File: src/rtl/arb_rr8_dec_pkg.sv
// Shared definitions for the 8-way round-robin arbiter: sizes and FSM state type.
package arb_pkg;

    localparam int N_REQ = 8;
    localparam int IDX_W = 3;

    typedef enum logic {
        IDLE  = 1'b0,
        GRANT = 1'b1
    } arb_state_t;

endpackage

File: src/rtl/arb_rr8_dec_if.sv
// Request/grant bundle between the requesters (master) and the arbiter (slave).
interface arb_rr8_dec_if;
    import arb_pkg::*;

    logic [N_REQ-1:0] req;
    logic [N_REQ-1:0] gnt;
    logic [IDX_W-1:0] gnt_idx;
    logic             gnt_valid;
    logic             preempt;

    modport master (
        output req,
        input  gnt,
        input  gnt_idx,
        input  gnt_valid,
        input  preempt
    );

    modport slave (
        input  req,
        output gnt,
        output gnt_idx,
        output gnt_valid,
        output preempt
    );

endinterface

File: src/rtl/arb_rr8_dec_onehot_dec3to8.sv
// Combinational 3-to-8 one-hot decoder with enable; all zeros when disabled.
module onehot_dec3to8
    import arb_pkg::*;
(
    input  logic             en,
    input  logic [IDX_W-1:0] sel,
    output logic [N_REQ-1:0] y
);

    always_comb begin
        y = '0;
        if (en) begin
            y[sel] = 1'b1;
        end
    end

endmodule

File: src/rtl/arb_rr8_dec.sv
// 8-way round-robin arbiter with bounded hold time; the grant vector is the
// one-hot decode of the registered winning index.
module arb_rr8_dec
    import arb_pkg::*;
#(
    parameter int HOLD_MAX = 16
) (
    input  logic          clk,
    input  logic          rst_n,
    arb_rr8_dec_if.slave  bus
);

    localparam int CNT_W = (HOLD_MAX > 1) ? $clog2(HOLD_MAX) : 1;
    localparam logic [CNT_W-1:0] CNT_LAST = CNT_W'(HOLD_MAX - 1);

    arb_state_t       state;
    logic [IDX_W-1:0] ptr;
    logic [IDX_W-1:0] idx;
    logic [CNT_W-1:0] hold_cnt;
    logic             preempt_q;
    logic             valid;

    // Rotate so ptr sits at bit 0, take the lowest set bit, then undo the rotation.
    function automatic logic [IDX_W-1:0] rr_pick(input logic [N_REQ-1:0] r,
                                                 input logic [IDX_W-1:0] p);
        logic [2*N_REQ-1:0] dbl;
        logic [N_REQ-1:0]   rot;
        logic [IDX_W-1:0]   off;
        dbl = {r, r} >> p;
        rot = dbl[N_REQ-1:0];
        off = '0;
        for (int i = N_REQ - 1; i >= 0; i--) begin
            if (rot[i]) begin
                off = IDX_W'(i);
            end
        end
        return p + off;
    endfunction

    always_ff @(posedge clk or negedge rst_n) begin
        if (!rst_n) begin
            state     <= IDLE;
            ptr       <= '0;
            idx       <= '0;
            hold_cnt  <= '0;
            preempt_q <= 1'b0;
        end else begin
            case (state)
                IDLE: begin
                    preempt_q <= 1'b0;
                    if (|bus.req) begin
                        idx      <= rr_pick(bus.req, ptr);
                        hold_cnt <= '0;
                        state    <= GRANT;
                    end
                end
                GRANT: begin
                    if (!bus.req[idx]) begin
                        state     <= IDLE;
                        ptr       <= idx + IDX_W'(1);
                        hold_cnt  <= '0;
                        preempt_q <= 1'b0;
                    end else if (hold_cnt == CNT_LAST) begin
                        // Forced release: ptr moves past idx so a persistent requester drops to lowest priority.
                        state     <= IDLE;
                        ptr       <= idx + IDX_W'(1);
                        hold_cnt  <= '0;
                        preempt_q <= 1'b1;
                    end else begin
                        hold_cnt  <= hold_cnt + CNT_W'(1);
                        preempt_q <= 1'b0;
                    end
                end
                default: begin
                    state     <= IDLE;
                    preempt_q <= 1'b0;
                end
            endcase
        end
    end

    assign valid         = (state == GRANT);
    assign bus.gnt_valid = valid;
    assign bus.gnt_idx   = valid ? idx : '0;
    assign bus.preempt   = preempt_q;

    onehot_dec3to8 u_dec (
        .en  (valid),
        .sel (idx),
        .y   (bus.gnt)
    );

endmodule

File: src/flat_wrapper.sv
// flat-port wrapper written by rule: the top's interface ports become plain ports
module arb_rr8_dec_flat import arb_pkg::*;
#(
    parameter int HOLD_MAX = 16
)
  (clk, rst_n, bus_req, bus_gnt, bus_gnt_idx, bus_gnt_valid, bus_preempt);
  arb_rr8_dec_if bus_i ();
  input  logic clk;
  input  logic rst_n;
  input wire logic [$bits(bus_i.req)-1:0] bus_req;
  output wire logic [$bits(bus_i.gnt)-1:0] bus_gnt;
  output wire logic [$bits(bus_i.gnt_idx)-1:0] bus_gnt_idx;
  output wire logic [$bits(bus_i.gnt_valid)-1:0] bus_gnt_valid;
  output wire logic [$bits(bus_i.preempt)-1:0] bus_preempt;
  assign bus_i.req = bus_req;
  assign bus_gnt = bus_i.gnt;
  assign bus_gnt_idx = bus_i.gnt_idx;
  assign bus_gnt_valid = bus_i.gnt_valid;
  assign bus_preempt = bus_i.preempt;
  arb_rr8_dec #(.HOLD_MAX(HOLD_MAX)) u_core (.clk(clk), .rst_n(rst_n), .bus(bus_i));
endmodule
File: config.mk
export PLATFORM = asap7
export DESIGN_NAME = arb_rr8_dec_flat
export DESIGN_NICKNAME = d
export VERILOG_FILES = /design/src/rtl/arb_rr8_dec_pkg.sv /design/src/rtl/arb_rr8_dec_if.sv /design/src/rtl/arb_rr8_dec_onehot_dec3to8.sv /design/src/rtl/arb_rr8_dec.sv /design/src/flat_wrapper.sv
export SDC_FILE = /design/constraint.sdc
export NUM_CORES = 1
export LEC_CHECK = 0
export ABC_AREA = 1
export BUFFER_PORTS_ARGS = -buffer_cell BUFx2_ASAP7_75t_R
export CORE_ASPECT_RATIO = 1.5
export CORE_UTILIZATION = 60
export CORNER = BC
export DETAILED_ROUTE_END_ITERATION = 10
export MAX_ROUTING_LAYER = M5
export PLACE_DENSITY = 0.84
export SLEW_MARGIN = 20
export SYNTH_ARGS = -nofsm -noshare
export SYNTH_HDL_FRONTEND = slang
export SYNTH_SLANG_ARGS = --single-unit
File: constraint.sdc
# times in ps, capacitances in fF
create_clock -name clk -period 533 [get_ports clk]
set_clock_uncertainty 15 [all_clocks]
set_input_delay 106.6 -clock clk [delete_from_list [all_inputs] [get_ports clk]]
set_output_delay 106.6 -clock clk [all_outputs]
set_load 2 [all_outputs]
## Word-level counts from Yosys, hierarchy flattened

Cells that the tools add are included.

- Word-level logic and storage cells: 48
- Latch bits: 0
- Bits of input ports: 10
- Output and inout port bits: 13
- Bits in read-only memories: 0
- Bits in registers: 12
- Bits in writable memories: 0
- Memories: 0

- Bitwise gates (word level): 1
- Eq/ne operators: 3
- Multiplexer cells: 29
- $lt $le $gt $ge: 2
- Divide/modulo/power cells: 0
- Multiply operators: 0
- Reductions and logical operators: 4
- Add/subtract/negate cells: 3
- Shifts and indexed selects: 1

Operators by type and width:

| cell | number |
|---|---|
| $mux 3 | 13 |
| $shr 16x3->8 | 1 |
| $mux 4 | 3 |
| $mux 8 | 1 |
| $pmux 4 s2 | 1 |
| $reduce_or 8->1 | 1 |
| $mux 1 | 7 |
| $add 4x1->4 const B | 1 |
| $eq 4x4->1 const B | 1 |
| $lt 3x4->1 const B | 1 |
| $pmux 1 s2 | 2 |
| $reduce_and 2->1 | 2 |
| $add 3x1->3 const B | 1 |
| $add 3x3->3 | 1 |
| $bmux 1 s3 | 1 |
| $demux 1 s3 | 1 |
| $ge 3x1->1 const B | 1 |
| $ne 2x1->1 const B | 1 |
| $ne 2x2->1 const B | 1 |
| $logic_and 1x1->1 | 1 |
| $not 1->1 | 1 |

## Depth between registers and ports, before layout

Gate-level depths: netlist of run 1.

- Depth after elaboration: 12
- Mapped depth: 16
- Gate-level depth less buffers: 15

## Cells and area by module

From an unflattened synthesis of run 1, not the netlist that was laid out.

- Cells, all modules: 183
- Area total of the unflattened synthesis: 21.476 sq um

Modules (own cells, without submodules):

| module | instances | seq. area each (sq um) | cells an instance | area an instance (sq um) |
|---|---|---|---|---|
| arb_rr8_dec | 1 | 4.549 | 166 | 19.800 |
| onehot_dec3to8 | 1 | 0.000 | 17 | 1.677 |

## Worst setup path before layout of run 1

Ideal clock, no wire load.

- Kind: input -> register
- Start point: in bus_req[2]
- End point: reg u_core.idx[2]
- Path buffers: 0
- Slack: 200.1 ps
- Cell stages on the path: 15
- Arrival time: 302.8 ps
- Required time: 502.8 ps
- Setup time: 15.2 ps
- Cell sequence: INVx1 > NAND2x1 > NAND2x2 > NOR2x1 > NOR2x1 > NAND2x1 > NAND2x1 > INVx2 > OAI21x1 > NAND2x1 > AOI211x1 > FAx1 > XOR2x2 > XNOR2x1 > AOI21x1

- Cells in the longest elaborated chain, start to end: 12
- Elaborated cells on any way between the ends: 14
- Classes of those cells: add/sub: 1; shift: 1; mux: 10; reduce/logical: 2

RTL lines:

| item | RTL line | source |
|---|---|---|
| start, declared | flat_wrapper.sv:10 | `input wire logic [$bits(bus_i.req)-1:0] bus_req;` |
| $shr 16x3->8 | arb_rr8_dec.sv:29 | `dbl = {r, r} >> p;` |
| $mux 3 (8 in a row) | arb_rr8_dec.sv:33 | `if (rot[i]) begin` |
| $mux 3 | arb_rr8_dec.sv:51 | `if (\|bus.req) begin` |
| $mux 3 | arb_rr8_dec.sv:48 | `case (state)` |
| $add 3x3->3 | arb_rr8_dec.sv:37 | `return p + off;` |
| end signal, assigned | arb_rr8_dec.sv:52 | `idx <= rr_pick(bus.req, ptr);` |
| end, declared | arb_rr8_dec.sv:18 | `logic [IDX_W-1:0] idx;` |

Parallel ways exist; a longest one is shown, timed or not. The select of a mux whose other input is x is not followed.
A chain may end at the register's enable or synchronous reset.

## Final worst setup path of run 1

- Start point: reg u_core.ptr[0]
- End point: reg u_core.idx[2]

- Cells in the longest elaborated chain, start to end: 12

RTL lines:

| item | RTL line | source |
|---|---|---|
| start, declared | arb_rr8_dec.sv:17 | `logic [IDX_W-1:0] ptr;` |
| start signal, assigned | arb_rr8_dec.sv:60 | `ptr <= idx + IDX_W'(1);` |
| start signal, assigned | arb_rr8_dec.sv:66 | `ptr <= idx + IDX_W'(1);` |
| $shr 16x3->8 | arb_rr8_dec.sv:29 |  |
| $mux 3 (8 in a row) | arb_rr8_dec.sv:33 |  |
| $mux 3 | arb_rr8_dec.sv:51 |  |
| $mux 3 | arb_rr8_dec.sv:48 |  |
| $add 3x3->3 * | arb_rr8_dec.sv:37 |  |

Every way passes the cells marked *; elsewhere a longest branch is shown, timed or not. The select of a mux whose other input is x is not followed.

==> results of run 1 <==
[area by class of cell]
type | instances | share of cell area, %
multi-input cells | 135 | 58.76
flip-flops and latches | 12 | 18.98
repair buffers | 22 | 6.691
well taps | 52 | 6.326
inverters | 25 | 5.414
tie cells | 12 | 2.190
clock buffers | 4 | 1.642
[sequential cells by signal, summed over array words and instances, names as in the netlist]
| signal | flops |
|---|---|
| u_core.hold_cnt | 4 |
| u_core.idx | 3 |
| u_core.ptr | 3 |
| u_core.bus.gnt_valid | 1 |
| u_core.bus.preempt | 1 |
[power groups by stage]
stage               clock network (W)  registers (W)  logic [W]
floorplan                           0      0.0000632   0.000331
global placement                    0      0.0000925   0.000322
detailed placement                  0      0.0000928   0.000327
CTS                         0.0000269      0.0000919   0.000327
global route                0.0000279      0.0000936   0.000339
finish                      0.0000268      0.0000919   0.000327
[critical path: cells and delay by family, from the launching register on]
family / cells / cell delay [ps]
AOI/OAI and AO/OA: 3 / 42
xor gates and xnor gates: 2 / 42
adders and majority gates: 1 / 28
buffers and inverters: 2 / 26
DFF: 1 / 92
and+or+nand+nor: 7 / 86
[cells by family after synthesis]
family,Yosys count
XOR/XNOR,5
adder cells (fa/ha/maj),1
AND/OR/NAND/NOR,80
AO/OA/AOI/OAI,49
flip-flops,12
other,1
buffers and inverters,30
[stage by stage]
stage                     cell area (µm²)  power (W)  hold slack [ps]  setup slack (ps)  util, %
after floorplan                     21.33  0.0003942            25.11             200.1        -
after detailed placement            23.58  0.0004198            26.93             166.0    70.67
after CTS                           23.97  0.0004461            26.95             181.8    71.85
after global placement              23.58  0.0004146            28.00             171.9    70.67
final                               23.97  0.0004455            27.05             181.3    71.85
after global routing                23.97  0.0004609            27.80             168.8    71.85
[placed cells by master (no fill, tap or decap), types with 3 or more instances in the layout]
cell type | Yosys | routed
XOR2x2 | 3 | 3
NAND2x1 | 29 | 29
OAI21x1 | 12 | 12
OA21x2 | 4 | 4
OAI22x1 | 3 | 3
INVx1 | 21 | 21
NOR2x1 | 25 | 25
AND2x2 | 9 | 9
DFFASRHQNx1 | 12 | 12
BUFx2 | 2 | 25
AOI21x1 | 17 | 17
NAND2x2 | 6 | 6
AO21x1 | 9 | 9
AND3x1 | 6 | 6
TIEHIx1 | 1 | 12
[final timing paths]
kind                                    start                  to  slack [ps]
min in group asynchronous               rst_n       u_core.ptr[1]          62
max                             u_core.ptr[0]       u_core.idx[2]         181
max reg2reg                     u_core.ptr[0]       u_core.idx[2]         181
min                        u_core.hold_cnt[3]  u_core.hold_cnt[3]          27
min reg2reg                u_core.hold_cnt[3]  u_core.hold_cnt[3]          27
max in group asynchronous               rst_n  u_core.bus.preempt         431
[layer usage]
metal  track usage [%]  vias to the layer above  routed length, µm
M1                   -                      622                  -
M4              0.9901                       16                 17
M5               3.451                        0                 15
M3               20.18                       58                246
M6                   -                        0                  0
M7                   -                        -                  0
M2               14.23                      808                114
==> out/results.ini, run 1 <==
[synthesis]
ys_seq_area_share_pct = 21.82
synthSimpleGateAreaFrac_pct = 35.80
synth-seq-cells = 12
synthArstFlopShare_pct = 100.0
synth.distinct_cells = 32
yosys_warnings = 1
synth_compound_area_share_pct = 26.85
netlist.area_leader.share_pct = 21.82
synthTopCellsByCount = 29 x NAND2x1, 25 x NOR2x1, 21 x INVx1
synthTopCellsByArea = DFFASRHQNx1 22%, NAND2x1 12%, NOR2x1 10%, AOI21x1 9.5%, OAI21x1 6.7%
synth_comb_area_leader = simple AND/OR/NAND/NOR gates
synth_most_common_cell = NAND2x1
synthAdderAreaFrac_pct = 0.9790
synth_area_um2 = 20.85
netlist_instances = 178
ys.flop_type = DFFASRHQNx1
yosys.area.top_type = DFFASRHQNx1
synth_xor_area_share_pct = 3.916
syn_area_per_cell_um2 = 0.1171

[cells_and_area]
drive_gt1_share_pct = 25.71
area_delta_synth_final_pct = 14.97
fillers = 205
layout.cells.non_filler = 262
regArea_um2 = 4.549
multi_input_area_um2 = 14.08
nets = 222
n_antenna_cell = 0

[clock_network]
cts_tree = built
cts_setup_buffers = 0
cts_root_buf = BUFx2
hold_buffers = 0
clkLatencyLatePin_ps = 30
path_clk_slew_ps = 15
clkSinkCount = 12
cts_resized = 0
cts_max_path_buffers = 2
h-tree-depth = 1
numCtsBuffers = 3

[die]
dieArea_um2 = 62.82
start_util_pct = 62.50
core_um2 = 33.36
dieHeight_um = 9.220
fp.dieW_um = 6.813
row_count = 26
num_io_pins = 23

[power_and_ir_drop]
p_sw_share_pct = 55.00
p_leak_nw = 12.58
combPwrFrac_pct = 73.3
power.density_mw_per_mm2 = 18590
irDropWorstVdd_mv = 4.214
clockPowerShare_pct = 6.0
p_seq_share_pct = 20.6
power_switching_w = 0.0002450
intPower_w = 0.0002004

[run_status]
outcome = finished clean

[grt]
grtUsageTotal_pct = 10.72
grt_max_degree = 13
grt_pass1_wl_um = 644
grt_pass1_vias = 1485
gr-total-overflow = 0

[timing]
rsz0062_at_grt = false
worst_slew_pin_slew_ps = 125.1
max_freq_mhz = 2843
hold_viol_final = 0
slew_viol_final = 0
finalSetupViolCount = 0
max-slew-margin-rel_pct = 60.91
period_share_pct = 65.99
setup-tns-final_ps = 0
period_needed_ps = 351.7

[worst_setup_path]
critPathMaxFanout = 10
max_stage_delay_ps = 92
cpMostUsedCell = NAND2x1
worst_setup_path_start_kind = register
cp_slowest_cell = DFFASRHQNx1
critPathCaptureType = register
critPathKind = register to register
worstRegToRegCells = 15
arrival_ps = 353
crit_chain = INVx11 > NAND2x2 > NAND2x1 > NOR2x1 > NOR2x2 > NAND2x2 > NAND2x1 > INVx2 > OAI21x1 > NAND2x1 > AOI211x1 > FAx1 > XOR2x2 > XNOR2x1 > AOI21x1
cp.required_ps = 535

[place]
dp_cells = 258
gp_congestion = 0.6399
dp_hpwl_um = 349.5
port_buffers = 22

[detailed_routing]
wirelength_um = 394
viasPerCell = 5.740
vias = 1504
wl_per_cell_um = 1.504
drt_iter0_markers = 12
drc = 0
dr.pass1.iters = 4
final_antenna_net_count = 0

[hold_path]
worst_hold_path_type = register to register
hold-path-cell-count = 1

[job]
max_cap_violations = 0

Note: power is estimated with default switching activity, not from simulation.
==> run 2: changes to the inputs <==
CORE_UTILIZATION = 58   (was 60)
PLACE_DENSITY = 0.82   (was 0.84)
clock period = 340 ps   (was 533 ps; I/O delays follow)
==> run 2 against run 1 <==
Compared with the run above:
- non-clock buffer count rose by 3
- routed wire length fell by 1.3%
- core utilization fell by 0.83 points
- hold slack got worse by 4.3 ps
- setup slack got worse by 160 ps
- flip-flop and latch count did not move
- global-route usage fell by 0.14 points
- highest routed layer unchanged
==> out/results.ini, run 2 (synthesis results as in run 1) <==
[run_status]
outcome = finished clean

[cells_and_area]
largest_reg_flops = 4
regMostFlops = u_core.hold_cnt
layout_common_cells = 29 x NAND2x1, 25 x NOR2x1, 25 x BUFx2, 21 x INVx1, 17 x AOI21x1
regArea_um2 = 4.549
top_regs = u_core.hold_cnt (4), u_core.idx (3), u_core.ptr (3)
fillers = 197
nets = 225
drive_gt1_share_pct = 26.76
final_common_cell = NAND2x1
area_delta_synth_final_pct = 16.23
n_antenna_cell = 0
multi_input_area_um2 = 14.08

[timing]
period_needed_ps = 317.7
setup-tns-final_ps = 0
max_freq_mhz = 3147
finalSetupViolCount = 0
slew_viol_final = 0
period_share_pct = 93.45
worst_slew_pin_slew_ps = 50.03
hold_viol_final = 0
rsz0062_at_grt = false
fin_hold_ws_ps = 22.78
max-slew-margin-rel_pct = 84.36

[detailed_routing]
final_antenna_net_count = 0
vias = 1512
wl_per_cell_um = 1.468
drc = 0
viasPerCell = 5.706
wirelength_um = 389
drt_iter0_markers = 33
dr.pass1.iters = 2

[hold_path]
worst_hold_path_type = input pin to async pin

[power_and_ir_drop]
p_seq_share_pct = 15.5
intPower_w = 0.0003157
power.density_mw_per_mm2 = 28960
combPwrFrac_pct = 78.4
p_leak_nw = 12.80
clockPowerShare_pct = 6.0
p_sw_share_pct = 55.02
power_switching_w = 0.0003862
irDropWorstVdd_mv = 8.167

[worst_setup_path]
critPathKind = register to register
critPathMaxFanout = 10
cp.required_ps = 343
critPathCaptureType = register
arrival_ps = 320
worst_setup_path_start_kind = register

[die]
dieArea_um2 = 64.42
num_io_pins = 23
fp.dieW_um = 6.895
dieHeight_um = 9.343
row_count = 26
start_util_pct = 61.11
core_um2 = 34.12

[grt]
grt_max_degree = 13
gr-total-overflow = 0
grtUsageTotal_pct = 10.57
busiest_layer = M3
grt_pass1_vias = 1522
use_m4_pct = 1.267
use_m2_pct = 15.46
grt.m3_usage_pct = 18.94
grt_pass1_wl_um = 674

[clock_network]
cts_resized = 0
hold_buffers = 0
clkSinkCount = 12
path_clk_slew_ps = 16
cts_setup_buffers = 0
numCtsBuffers = 3
cts_max_path_buffers = 2
cts_root_buf = BUFx2
h-tree-depth = 1
clkLatencyLatePin_ps = 30
cts_tree = built

[place]
port_buffers = 22
dp_hpwl_um = 352.7
gp_congestion = 0.5579

[job]
max_cap_violations = 0

## run 2: cell count changes in the layout (fill, tap and decap cells not counted), sizes merged
cell  previous run  this run
BUF             26        29
## run 2: worst paths after layout
check | endpoint | from | slack (ps) | cells past startpoint
min in group clk | u_core.hold_cnt[3] | u_core.hold_cnt[3] | 27 | 1
max in group asynchronous | u_core.idx[0] | rst_n | 277 | 1
min | u_core.ptr[2] | rst_n | 23 | 1
min reg2reg | u_core.hold_cnt[3] | u_core.hold_cnt[3] | 27 | 1
max reg2reg | u_core.idx[2] | u_core.ptr[0] | 22 | 16
max | u_core.idx[2] | u_core.ptr[0] | 22 | 16
## run 2: critical path, stage by stage, from the launching register on
cell,delay [ps]
DFFASRHQNx1,40
BUFx3,27
INVx11,13
NAND2x2,14
NAND2x1,8
NOR2x1,10
NOR2x1,15
NAND2x1,11
NAND2x1,12
INVx2,7
OAI21x1,7
NAND2x1,12
AOI211x1,26
FAx1,28
XOR2x2,26
XNOR2x1,16
AOI21x1,10
## run 2: routing by layer
| metal | vias to the layer above | wire (µm) |
|---|---|---|
| M5 | 0 | 14 |
| M1 | 627 | - |
| M6 | 0 | 0 |
| M3 | 56 | 225 |
| M2 | 821 | 128 |
| M7 | - | 0 |
| M4 | 8 | 20 |
## run 2: power groups by stage
stage / logic (W) / clock network (W) / registers, W
2_1_floorplan: 0.000519 / 0 / 0.0000991
3_3_place_gp: 0.000542 / 0 / 0.000109
3_5_place_dp: 0.000552 / 0 / 0.000110
4_1_cts: 0.000553 / 0.0000427 / 0.000109
5_1_grt: 0.000576 / 0.0000439 / 0.000111
6_report: 0.000550 / 0.0000423 / 0.000109
## run 2: through the flow
stage | setup WS (ps) | total power (W) | util (%) | area (µm²) | instances
global route | 10.56 | 0.0007315 | 71.03 | 24.23 | 265
detailed placement | 14.93 | 0.0006621 | 69.87 | 23.84 | 261
floorplan | 45.66 | 0.0006180 | - | 21.33 | 189
CTS | 24.12 | 0.0007044 | 71.03 | 24.23 | 265
global placement | 21.90 | 0.0006518 | 69.87 | 23.84 | 261
finish | 22.27 | 0.0007018 | 71.03 | 24.23 | 265
## run 2: final cells by class
type	instances	share of cell area (%)
flip-flops and latches	12	18.77
clock buffers	4	1.625
repair buffers	25	7.702
inverters	25	5.355
tie cells	12	2.166
well taps	52	6.258
multi-input cells	135	58.12
==> run 3: changes to the inputs <==
CORE_ASPECT_RATIO = default   (was 1.5)
==> run 3 against run 2 <==
Compared with the run above:
- core utilization is 0.46 points lower
- clock power is 35% lower
- final area is 1.9% lower
- flip-flop and latch count stayed put
- highest routed layer unchanged
==> out/results.ini, run 3 (synthesis results as in run 1) <==
[clock_network]
numCtsBuffers = 3
h-tree-depth = 1
cts_resized = 0
cts_root_buf = BUFx2
path_clk_slew_ps = 15
hold_buffers = 0
cts_setup_buffers = 0
clkSinkCount = 12
cts_max_path_buffers = 2
clkLatencyLatePin_ps = 29
cts_tree = built

[grt]
grt_pass1_vias = 1501
grt_pass1_wl_um = 677
grtUsageTotal_pct = 10.28
grt_max_degree = 13
gr-total-overflow = 0

[job]
max_cap_violations = 0

[worst_setup_path]
critPathKind = register to register
rr_endpoint = u_core.idx[2]
critPathMaxFanout = 10
critPathCaptureType = register
worst_setup_path_start_kind = register
reg2reg_setup_slack_ps = 22
worstReg2RegStart = u_core.ptr[0]
cp.required_ps = 341
arrival_ps = 319
worstRegToRegCells = 16

[hold_path]
worst_hold_path_type = input pin to async pin

[die]
num_io_pins = 23
row_count = 21
core_um2 = 33.68
dieHeight_um = 7.995
dieArea_um2 = 63.92
start_util_pct = 61.90
fp.dieW_um = 7.995

[cells_and_area]
regMostFlops = u_core.hold_cnt
final_util_pct = 70.56
area_delta_synth_final_pct = 13.99
final_common_cell = NAND2x1
n_antenna_cell = 0
top_regs = u_core.hold_cnt (4), u_core.idx (3), u_core.ptr (3)
largest_reg_flops = 4
drive_gt1_share_pct = 26.42
layout_common_cells = 29 x NAND2x1, 25 x NOR2x1, 25 x BUFx2, 21 x INVx1, 17 x AOI21x1
nets = 225
layout.cells.non_filler = 254

[place]
dp_hpwl_um = 340.9
place_worst_setup_slack_ps = 16.28
dp_cells = 251
gp_congestion = 0.5611
port_buffers = 22

[power_and_ir_drop]
clockPowerShare_pct = 4.0
power_switching_w = 0.0003866
combPwrFrac_pct = 80.3
power.density_mw_per_mm2 = 29000
intPower_w = 0.0003026
p_sw_share_pct = 56.10
p_leak_nw = 12.65
p_seq_share_pct = 15.7
irDropWorstVdd_mv = 7.033

[detailed_routing]
drt_iter0_markers = 27
final_antenna_net_count = 0
viasPerCell = 6.276
dr.pass1.iters = 3
wl_per_cell_um = 1.551
vias = 1594
drc = 0
wirelength_um = 394

[timing]
max_freq_mhz = 3144
setup_ws_ps = 21.93
setup-tns-final_ps = 0
max-slew-margin-rel_pct = 84.80
slew_viol_final = 0
rsz0062_at_grt = false
hold_viol_final = 0
period_share_pct = 93.55
fin_hold_ws_ps = 24.33
worst_slew_pin_slew_ps = 48.64
finalSetupViolCount = 0
period_needed_ps = 318.1

[run_status]
outcome = finished clean

-- run 3: cell types whose count changed in the layout (fill, tap and decap cells not counted), sizes merged --
cell | previous run | this run
BUF | 29 | 28
-- run 3: cell type report --
cell class / count / area, µm²
tap: 42 / 1.225
sequential: 12 / 4.549
multi-input combinational: 135 / 14.08
tie: 12 / 0.5249
timing repair buffer: 25 / 1.866
inverter: 25 / 1.298
clock buffer: 3 / 0.2187
fill: 193 / 9.914
-- run 3: power groups by stage --
stage / Sequential [W] / Combinational [W] / Clock [W]
finish: 0.000108 / 0.000553 / 0.0000277
global route: 0.000110 / 0.000576 / 0.0000304
CTS: 0.000108 / 0.000553 / 0.0000283
detailed placement: 0.000110 / 0.000551 / 0
global placement: 0.000109 / 0.000542 / 0
floorplan: 0.0000991 / 0.000519 / 0
-- run 3: worst max path at each step --
stage | from | end | slack [ps] | depth (start not counted)
3_3_place_gp | bus_req[0] | u_core.idx[2] | 21 | 16
6_report | u_core.ptr[0] | u_core.idx[2] | 22 | 16
4_1_cts | u_core.ptr[0] | u_core.idx[2] | 25 | 16
5_1_grt | u_core.ptr[0] | u_core.idx[2] | 14 | 16
3_5_place_dp | bus_req[0] | u_core.idx[2] | 16 | 16
2_1_floorplan | bus_req[2] | u_core.idx[2] | 46 | 15
-- run 3: metal layers --
layer | GRT usage, % | routed length [µm]
M7 | - | 0
M6 | - | 0
M5 | 1.185 | 5
M4 | 1.508 | 36
M3 | 16.86 | 205
M2 | 18.45 | 146
-- run 3: through the flow --
stage               total power [W]  area [µm²]
global placement          0.0006511       23.55
finish                    0.0006893       23.77
global route              0.0007168       23.77
floorplan                 0.0006180       21.33
CTS                       0.0006896       23.77
detailed placement        0.0006608       23.55
-- run 3: critical path: stages, from the launching register on --
cell and delay, ps:
DFFASRHQNx1 40, BUFx3 27, INVx11 13, NAND2x2 15
NAND2x2 8, NOR2x1 9, NOR2x1 12, NAND2x1 11
NAND2x1 12, INVx2 7, OAI21x1 7, NAND2x1 12
AOI211x1 27, FAx1 28, XOR2x2 26, XNOR2x1 16
AOI21x1 9
